--- src/rtl/sdr_16_port_sched_pkg.sv ---
// sdr_16_port_sched_pkg
//   Definitions shared by the SDRAM port scheduler and the SDRAM control FSM.
//   - sdr_cmd_e : SDRAM command encodings as {ras_n, cas_n, we_n}
//   - MAX_PORTS : widest port vector the round-robin helper handles
//   - RFR_CNT_W : width of the refresh backlog counter
//   - RFR_TMR_W : width of the refresh interval timer
//   - rr_next() : one-hot next requester in cyclic order
package sdr_16_port_sched_pkg;

  typedef enum logic [2:0] {
    CMD_LMR = 3'b000,
    CMD_RFR = 3'b001,
    CMD_PCH = 3'b010,
    CMD_ACT = 3'b011,
    CMD_WR  = 3'b100,
    CMD_RD  = 3'b101,
    CMD_NOP = 3'b111
  } sdr_cmd_e;

  localparam int MAX_PORTS = 8;
  localparam int RFR_CNT_W = 4;
  localparam int RFR_TMR_W = 16;

  // Search the first n ports cyclically, starting just after the current
  // grant. The current grant is the last candidate, so it is kept when it
  // is the only requester. With no requester at all the grant is held.
  // The search runs from the farthest candidate to the nearest one, so the
  // last hit is the closest requester.
  function automatic logic [MAX_PORTS-1:0] rr_next(
    input logic [MAX_PORTS-1:0] gnt,
    input logic [MAX_PORTS-1:0] req,
    input int                   n
  );
    logic [MAX_PORTS-1:0] res;
    int                   cur;
    int                   idx;
    res = gnt;
    cur = 0;
    idx = 0;
    for (int i = 0; i < MAX_PORTS; i++) begin
      if (gnt[i]) cur = i;
    end
    for (int k = MAX_PORTS; k >= 1; k--) begin
      if (k <= n) begin
        idx = cur + k;
        if (idx >= n) idx = idx - n;
        if (req[idx]) res = MAX_PORTS'(1) << idx;
      end
    end
    return res;
  endfunction

endpackage

--- src/rtl/sdr_16_port_sched_rfr_timer.sv ---
// sdr_rfr_timer
//   Periodic auto-refresh request generator with a bounded backlog.
//   A free-running down-counter ticks every rfr_interval cycles. Each tick
//   adds one postponed refresh, and each cmd_aref issued by the FSM removes
//   one.
//   Ports:
//     sdram_clk   in   SDRAM-domain clock
//     sdram_rst   in   synchronous active-high reset
//     cmd_aref    in   one-cycle pulse, FSM issued an auto-refresh
//     refresh_req out  backlog is non-zero
//     rfr_pending out  current refresh backlog
//     rfr_overrun out  sticky, a tick was lost at full backlog
module sdr_rfr_timer
  import sdr_16_port_sched_pkg::*;
#(
  parameter int rfr_interval    = 390,
  parameter int rfr_max_pending = 8
) (
  input  logic                 sdram_clk,
  input  logic                 sdram_rst,
  input  logic                 cmd_aref,
  output logic                 refresh_req,
  output logic [RFR_CNT_W-1:0] rfr_pending,
  output logic                 rfr_overrun
);

  localparam logic [RFR_TMR_W-1:0] TMR_LOAD = RFR_TMR_W'(rfr_interval - 1);
  localparam logic [RFR_CNT_W-1:0] PEND_MAX = RFR_CNT_W'(rfr_max_pending);

  logic [RFR_TMR_W-1:0] tmr;
  logic                 tick;

  assign tick        = (tmr == '0);
  assign refresh_req = (rfr_pending != '0);

  // A tick and a cmd_aref in the same cycle cancel out. A cmd_aref with an
  // empty backlog comes from the init sequence and is ignored.
  always_ff @(posedge sdram_clk) begin
    if (sdram_rst) begin
      tmr         <= TMR_LOAD;
      rfr_pending <= '0;
      rfr_overrun <= 1'b0;
    end else begin
      tmr <= tick ? TMR_LOAD : tmr - 1'b1;
      if (tick && !cmd_aref) begin
        if (rfr_pending == PEND_MAX) rfr_overrun <= 1'b1;
        else                         rfr_pending <= rfr_pending + 1'b1;
      end else if (cmd_aref && !tick && rfr_pending != '0) begin
        rfr_pending <= rfr_pending - 1'b1;
      end
    end
  end

endmodule

--- src/rtl/sdr_16_port_sched.sv ---
// sdr_16_port_sched
//   Shares the SDRAM control FSM between several egress FIFOs using
//   round-robin arbitration at transaction granularity. It also hosts the
//   auto-refresh request generator.
//   Ports:
//     sdram_clk   in   SDRAM-domain clock
//     sdram_rst   in   synchronous active-high reset
//     port_empty  in   per-port egress FIFO empty flags
//     port_sel    out  one-hot grant, steers the granted FIFO to the FSM
//     fifo_empty  out  empty flag of the granted port
//     state_idle  in   FSM is idle
//     fifo_rd_adr in   FSM fetches a transaction address
//     cmd_aref    in   FSM issued an auto-refresh
//     refresh_req out  refresh wanted
//     rfr_pending out  refresh backlog
//     rfr_overrun out  sticky refresh-lost flag
module sdr_16_port_sched
  import sdr_16_port_sched_pkg::*;
#(
  parameter int nr_of_ports     = 4,
  parameter int rfr_interval    = 390,
  parameter int rfr_max_pending = 8
) (
  input  logic                   sdram_clk,
  input  logic                   sdram_rst,
  input  logic [nr_of_ports-1:0] port_empty,
  output logic [nr_of_ports-1:0] port_sel,
  output logic                   fifo_empty,
  input  logic                   state_idle,
  input  logic                   fifo_rd_adr,
  input  logic                   cmd_aref,
  output logic                   refresh_req,
  output logic [3:0]             rfr_pending,
  output logic                   rfr_overrun
);

  localparam logic [nr_of_ports-1:0] GNT_RST = {{(nr_of_ports-1){1'b0}}, 1'b1};

  logic [nr_of_ports-1:0] gnt;
  logic [nr_of_ports-1:0] gnt_nxt;
  logic                   served;
  logic                   served_nxt;
  logic [MAX_PORTS-1:0]   gnt_wide;
  logic [MAX_PORTS-1:0]   req_wide;
  logic [MAX_PORTS-1:0]   rr_wide;

  assign port_sel   = gnt;
  // The grant is one-hot, so masking and OR-reducing selects the flag.
  assign fifo_empty = |(port_empty & gnt);

  always_comb begin
    gnt_wide                   = '0;
    gnt_wide[nr_of_ports-1:0]  = gnt;
    req_wide                   = '0;
    req_wide[nr_of_ports-1:0]  = ~port_empty;
    rr_wide                    = rr_next(gnt_wide, req_wide, nr_of_ports);
  end

  if (nr_of_ports < MAX_PORTS) begin : g_pad
    logic pad_unused;
    assign pad_unused = |rr_wide[MAX_PORTS-1:nr_of_ports];
  end

  // The grant only moves while the FSM is idle, so a started transaction
  // never loses its FIFO. A served port yields to the next requester. An
  // unserved empty port is skipped. An unserved non-empty port keeps the
  // grant because the FSM leaves idle on it in this very cycle.
  always_comb begin
    gnt_nxt    = gnt;
    served_nxt = served;
    if (fifo_rd_adr) served_nxt = 1'b1;
    if (state_idle) begin
      if (served) begin
        gnt_nxt    = rr_wide[nr_of_ports-1:0];
        served_nxt = 1'b0;
      end else if (fifo_empty) begin
        gnt_nxt = rr_wide[nr_of_ports-1:0];
      end
    end
  end

  always_ff @(posedge sdram_clk) begin
    if (sdram_rst) begin
      gnt    <= GNT_RST;
      served <= 1'b0;
    end else begin
      gnt    <= gnt_nxt;
      served <= served_nxt;
    end
  end

  sdr_rfr_timer #(
    .rfr_interval    (rfr_interval),
    .rfr_max_pending (rfr_max_pending)
  ) u_rfr_timer (
    .sdram_clk   (sdram_clk),
    .sdram_rst   (sdram_rst),
    .cmd_aref    (cmd_aref),
    .refresh_req (refresh_req),
    .rfr_pending (rfr_pending),
    .rfr_overrun (rfr_overrun)
  );

endmodule

--- config.mk ---
export PLATFORM = asap7
export DESIGN_NAME = sdr_16_port_sched
export DESIGN_NICKNAME = d
export VERILOG_FILES = /design/src/rtl/sdr_16_port_sched_pkg.sv /design/src/rtl/sdr_16_port_sched_rfr_timer.sv /design/src/rtl/sdr_16_port_sched.sv
export SDC_FILE = /design/constraint.sdc
export NUM_CORES = 1
export LEC_CHECK = 0
export BUFFER_PORTS_ARGS = -buffer_cell BUFx4_ASAP7_75t_R
export CAP_MARGIN = 5
export CORE_ASPECT_RATIO = 0.8
export CORE_MARGIN = 1.2
export CORE_UTILIZATION = 50
export CORNER = TC
export DETAILED_ROUTE_END_ITERATION = 10
export PLACE_DENSITY_LB_ADDON = 0.1
export SYNTH_ARGS = -nofsm -noshare
export SYNTH_HDL_FRONTEND = slang
export SYNTH_SLANG_ARGS = --single-unit
--- constraint.sdc ---
# times in ps, capacitances in fF
create_clock -name sdram_clk -period 450 [get_ports sdram_clk]
set_clock_uncertainty 15 [all_clocks]
set_input_delay 67.5 -clock sdram_clk [delete_from_list [all_inputs] [get_ports sdram_clk]]
set_output_delay 67.5 -clock sdram_clk [all_outputs]
set_load 2 [all_outputs]
==> reports/metrics.yaml, run 1 <==
outcome: "complete, no violations"
tightest_slew_ps: 81.7
core-area_sq_um: 41.9
yosysSeqAreaShare_pct: 34.2
path_delay_family: "simple AND/OR/NAND/NOR gates"
r2r-end: "u_rfr_timer.rfr_pending[2]$_SDFFE_PP0P_"
cts_buffer_depth: 2
cap_violations: 0
cpPeakStageDelay_ps: 75
timing.rr.start: "u_rfr_timer.tmr[2]$_SDFF_PP1_"
setup_viol: 0
crit_type: "reg -> reg"
drive_above_1_share_pct: 36.6
ant_nets: 0
p_leak_nw: 22.7
path_depth: 8
power_uw: 231
final_nets: 195
synth_area_sq_um: 22.1
layoutNonFillerInstCount: 225
post-cts-setup-buffer-count: 0
wl_per_cell_um: 1.62
hold_violations: 0
slew-limit-headroom_pct: 74.5
hpwl_um: 290
syn_area_per_cell_sq_um: 0.133
first_pass_iters: 3
cts_made_buffers: 3
vias_per_cell: 6.76
synthTopCellsByArea: "DFFHQNx1, NOR2x1, AND2x2"
comb_power_share_pct: 48.7
die_area_sq_um: 82.2
antenna_cells: 0
synthFlopType: "DFFHQNx1"
nFillCells: 236
swShare_pct: 36.9
routed_wl_um: 365
synth_cell_types: 34
place_congestion: 0.604
cts_tree: "built"
fmax_mhz: 2740
num_vias: 1520
synth_seq_cells: 26
p_int_uw: 146
crit_slowest_cell: "DFFHQNx1"
worstSkewPairLatency_ps: 50
track_usage_pct: 5.71
reg2reg_depth: 8
synth_largest_area_cell: "DFFHQNx1"
cpMostUsedCell: "AND5x2"
drc: 0
port_buffers: 19
endpoint_kind: "flip-flop"
first_iter_violations: 32
required_ps: 474
cp-start-kind: "flip-flop"
rows: 21
period_share_pct: 81.0
multi_input_area_sq_um: 13.4
initial_core_util_pct: 52.8
synthTopCellsByCount: "DFFHQNx1, INVx1, NOR2x1"
regArea_sq_um: 7.58
p_clk_share_pct: 11.2
powerDensity_nw_per_um2: 9170
ioPinCount: 20
path_buf_inv: 0
yosysMostFrequentCell: "DFFHQNx1"
p_sw_uw: 85.1
fin_hold_ws_ps: 23.1
synth_top_area_share_pct: 34.2
cts-root-buf: "BUFx2"
maxSlewViolCount: 0
post_cts_resize_count: 0
synth.yosys.warnings: 1
tns_ps: 0
cp-startpoint: "u_rfr_timer.tmr[2]$_SDFF_PP1_"
grt_overflow: 0
grt_max_degree: 14
hold_buffers: 0
syn_nets: 176
async_flop_share_pct: 0
netlist_instances: 166
r2r_slack_ps: 85
worst_ir_drop_vdd_mv: 2.58
clk_pin_slew_ps: 41
areaGrowthSynthToFinish_pct: 13.6
pwr-share-seq_pct: 40.1
die_h_um: 8.35
htreeDepth: 1
grt_pass1_vias: 1360
critical_path.max_fanout: 7
critPathArrivalTime_ps: 388
grt_setup_unrepaired: "false"
min_period_ps: 365
hp-class: "in -> reg"
crit_chain: "AND5x2, AND5x2, AND2x2, NAND2x1, FAx1, XNOR2x2, OR3x1, AOI21x1"
grt_pass1_wl_um: 620
crit_end: "u_rfr_timer.rfr_pending[2]$_SDFFE_PP0P_"
fp.dieW_um: 9.84
cts.sinks: 26
place_inst: 222
[state kept, by name, indices dropped and copies added (netlist names)]
name and count:
u_rfr_timer.tmr 16, u_rfr_timer.rfr_overrun 1, served 1, port_sel 4, u_rfr_timer.rfr_pending 4
[power groups by stage]
stage	sequential (mW)	combinational (mW)	clock, mW
CTS	0.0924	0.113	0.0267
floorplan	0.0930	0.0883	0
finish	0.0925	0.112	0.0258
global route	0.0932	0.119	0.0283
global placement	0.0956	0.112	0
detailed placement	0.0957	0.113	0
[metrics by stage]
stage / utilization, % / worst slack [ps] / cell area, sq um
6_report: 60.0 / 85.3 / 25.2
5_1_grt: 60.0 / 72.3 / 25.2
4_1_cts: 60.0 / 84.6 / 25.2
3_5_place_dp: 59.5 / 84.4 / 24.9
3_3_place_gp: 59.5 / 91.7 / 24.9
2_1_floorplan: - / 99.9 / 22.1
[cell families (layout without fill, tap and decap cells)]
group	count (synthesis)	in the layout	synth area share (%)
simple gates	70	70	31.9
compound gates	36	36	20.3
flops	26	26	34.2
buf+inv	23	40	5.20
xor+xnor	10	10	7.50
fa+ha+maj	1	1	0.922
[placed cells by master, fill, tap and decap left out, drive strengths merged]
cell type | Yosys | layout
AND2 | 17 | 17
AND3 | 9 | 9
AND4 | 7 | 7
AND5 | 4 | 4
AO21 | 2 | 2
AO22 | 1 | 1
AO221 | 1 | 1
AO31 | 1 | 1
AO32 | 3 | 3
AOI21 | 4 | 4
AOI211 | 3 | 3
AOI22 | 3 | 3
BUF | 5 | 22
DFFHQN | 26 | 26
FA | 1 | 1
INV | 18 | 18
NAND2 | 6 | 6
NAND3 | 1 | 1
NOR2 | 17 | 17
NOR3 | 1 | 1
OA21 | 9 | 9
OA211 | 5 | 5
OAI21 | 2 | 2
OAI22 | 2 | 2
OR2 | 1 | 1
OR3 | 7 | 7
XNOR2 | 9 | 9
XOR2 | 1 | 1
[routing by layer]
metal	global-route usage, %	part of all wire, %	wire length [um]
M5	1.27	2.5	9
M7	0	0	0
M4	2.68	9.0	33
M3	9.43	42	152
M2	14.7	47	170
M6	0	0	0
[cell type report]
cell class / instances / share of cell area, %
inverter: 18 / 3.13
clock buffer: 3 / 0.869
sequential: 26 / 30.1
multi-input combinational: 117 / 53.3
timing repair buffer: 19 / 7.71
tap: 42 / 4.87
[worst min path at each step]
stage	startpoint	end	slack [ps]	cells after the start
floorplan	u_rfr_timer.rfr_overrun$_SDFFE_PP0P_	u_rfr_timer.rfr_overrun$_SDFFE_PP0P_	37	1
global placement	u_rfr_timer.rfr_overrun$_SDFFE_PP0P_	u_rfr_timer.rfr_overrun$_SDFFE_PP0P_	38	1
global route	sdram_rst	u_rfr_timer.rfr_overrun$_SDFFE_PP0P_	21	2
detailed placement	u_rfr_timer.rfr_overrun$_SDFFE_PP0P_	u_rfr_timer.rfr_overrun$_SDFFE_PP0P_	39	1
CTS	sdram_rst	u_rfr_timer.rfr_overrun$_SDFFE_PP0P_	22	2
finish	sdram_rst	u_rfr_timer.rfr_overrun$_SDFFE_PP0P_	23	2
Power figures use the tool's default switching activity.
==> inputs of run 2 (changes only) <==
Clock period 450 ps to 330 ps, I/O delays scaled along.
==> run 2 against run 1 <==
  * Sequential share of layout area fell by 1.6 points
  * Die area unchanged
  * Highest routed layer unchanged
  * Via count is 1.1% higher
  * Critical path depth is the same
  * Fmax grew 12%
  * Total power rose by 39%
  * Sequential power up 35%
  * Sequential cell count unchanged
  * Combinational power grew 39%
  * Largest power group unchanged
  * Clock power increased by 53%
  * Critical endpoint unchanged
  * Non-clock buffer count up 14
  * Register-to-register slack worse by 81 ps
==> reports/metrics.yaml, run 2 (synthesis gave the netlist of run 1 again) <==
slew-limit-headroom_pct: 75.4  # +0.96 points
largest_reg_flops: 16  # unchanged
required_ps: 351  # -122 ps
first_pass_iters: 2  # -1
r2r_slack_ps: 4  # -81 ps
cap_violations: 0  # unchanged
port_buffers: 19  # unchanged
grt_max_degree: 16  # +2
worst_ir_drop_vdd_mv: 3.49  # +35%
drc: 0  # unchanged
cts_made_buffers: 3  # unchanged
crit_slowest_cell: "DFFHQNx1"
endpoint_kind: "flip-flop"
wl_m2_um: 157  # -7.6%
initial_core_util_pct: 52.8  # unchanged
hold_buffers: 0  # unchanged
critical_path.max_fanout: 3  # -4
wl_m4_um: 34  # +3.0%
hpwl_um: 307  # +5.9%
cts_tree: "built"
wl_per_cell_um: 1.59  # -2.1%
antenna_cells: 0  # unchanged
hold_start: "sdram_rst"
setup_viol: 0  # unchanged
vias_per_cell: 6.40  # -5.2%
final_nets: 209  # +7.2%
crit_chain: "AND5x2, AND5x2, AND2x4, NAND2x2, FAx1, XNOR2x2, OR3x1, AOI21x1"
first_iter_violations: 25  # -22%
cpPeakStageDelay_ps: 70  # -5 ps
hold_depth: 2  # unchanged
wl_m3_um: 175  # +15%
regMostFlops: "u_rfr_timer.tmr"
nFillCells: 223  # -5.5%
powerDensity_nw_per_um2: 12100  # +32%
min_period_ps: 326  # -38.7 ps
areaGrowthSynthToFinish_pct: 20.0
die_area_sq_um: 82.2  # unchanged
hold_violations: 0  # unchanged
grt_pass1_wl_um: 656  # +5.8%
crit_type: "reg -> reg"
fp.dieW_um: 9.84  # unchanged
fin_util_pct: 63.4  # +3.4 points
path_delay_family: "simple AND/OR/NAND/NOR gates"
ant_nets: 0  # unchanged
worstSkewPairLatency_ps: 52  # +2 ps
p_leak_nw: 25.6  # +13%
num_vias: 1537  # +1.1%
grt_setup_unrepaired: "true"
period_share_pct: 98.8  # +18 points
r2r-end: "u_rfr_timer.rfr_pending[2]$_SDFFE_PP0P_"
cts.sinks: 26  # unchanged
outcome: "complete, no violations"
critPathArrivalTime_ps: 347  # -41 ps
htreeDepth: 1  # unchanged
tns_ps: 0  # unchanged
clk_pin_slew_ps: 47  # +6 ps
die_h_um: 8.35  # unchanged
grt_overflow: 0  # unchanged
drive_above_1_share_pct: 41.9  # +5.3 points
ioPinCount: 20  # unchanged
cts-root-buf: "BUFx2"
rows: 21  # unchanged
routed_wl_um: 381  # +4.4%
timing.rr.start: "u_rfr_timer.tmr[3]$_SDFF_PP0_"
maxSlewViolCount: 0  # unchanged
final_cell_mix: "DFFHQNx1, BUFx4, INVx1"
cpMostUsedCell: "AND5x2"
reg2reg_depth: 8  # unchanged
track_usage_pct: 6.02  # +0.31 points
cts_buffer_depth: 2  # unchanged
cp-start-kind: "flip-flop"
layout_commonest_cell: "DFFHQNx1"
grt_pass1_vias: 1505  # +11%
core-area_sq_um: 41.9  # unchanged
place_congestion: 0.573  # -5.3%
fmax_mhz: 3070  # +12%
tightest_slew_ps: 78.6  # -3.07 ps
hp-class: "in -> reg"
holdPathEnd: "u_rfr_timer.rfr_overrun$_SDFFE_PP0P_"
path_buf_inv: 0  # unchanged
power_uw: 321  # +39%
[run 2: cell count changes in the layout (fill, tap and decap cells not counted), sizes merged]
cell / change
BUF: +14
INV: +1
[run 2: routing by layer]
| layer | part of all wire (%) | vias to the layer above | GRT usage (%) |
|---|---|---|---|
| M7 | 0 | - | 0 |
| M6 | 0 | 0 | 0 |
| M5 | 3.4 | 0 | 1.85 |
| M4 | 8.9 | 15 | 2.48 |
| M3 | 46 | 67 | 11.6 |
| M2 | 41 | 824 | 13.5 |
| M1 | - | 631 | - |
[run 2: how the worst max path moves through the flow]
stage	cells past startpoint	slack (ps)	end	from
CTS	8	0.04	u_rfr_timer.rfr_pending[2]$_SDFFE_PP0P_	u_rfr_timer.tmr[3]$_SDFF_PP0_
global placement	8	13	u_rfr_timer.rfr_pending[2]$_SDFFE_PP0P_	u_rfr_timer.tmr[3]$_SDFF_PP0_
global route	8	-5	u_rfr_timer.rfr_pending[2]$_SDFFE_PP0P_	u_rfr_timer.tmr[3]$_SDFF_PP0_
finish	8	4	u_rfr_timer.rfr_pending[2]$_SDFFE_PP0P_	u_rfr_timer.tmr[3]$_SDFF_PP0_
detailed placement	8	8	u_rfr_timer.rfr_pending[2]$_SDFFE_PP0P_	u_rfr_timer.tmr[3]$_SDFF_PP0_
floorplan	8	-6	u_rfr_timer.rfr_pending[2]$_SDFFE_PP0P_	u_rfr_timer.tmr[0]$_SDFF_PP1_
[run 2: layout make-up]
cell class / count / area [sq um] / area share [%]
well taps: 42 / 1.22 / 4.61
repair buffers: 33 / 3.16 / 11.9
clock buffers: 3 / 0.219 / 0.823
flip-flops and latches: 26 / 7.58 / 28.5
multi-input cells: 117 / 13.5 / 50.9
inverters: 18 / 0.787 / 2.96
clock inverters: 1 / 0.0729 / 0.274
[run 2: power by group]
group / switching [mW] / internal [mW]
logic: 0.0780 / 0.0781
clock network: 0.0288 / 0.0108
registers: 0.0125 / 0.113
total: 0.119 / 0.202
[run 2: what timing repair did]
item | 4_1_cts | 5_1_grt
setup buffers | 0 | 2
endpoints found under the setup margin | 0 | 1
gates resized for setup | 0 | 0
[run 2: worst register-to-register path: cells and delay by family, from the launching register on]
kind,cells,stage delay (ps)
AOI/OAI and AO/OA,1,12
xor gates and xnor gates,1,43
adders and majority gates,1,24
DFF,1,70
and+or+nand+nor,5,146
[run 2: metrics by stage]
step | area (sq um) | cells | worst slack (ps) | hold slack, ps
6_report | 26.6 | 240 | 4.08 | 3.76
5_1_grt | 26.6 | 240 | -4.85 | 2.33
4_1_cts | 26.4 | 238 | 0.0359 | 2.61
3_5_place_dp | 26.1 | 234 | 7.77 | 38.5
3_3_place_gp | 26.1 | 234 | 13.2 | 38.1
2_1_floorplan | 22.3 | 166 | -6.31 | 36.9
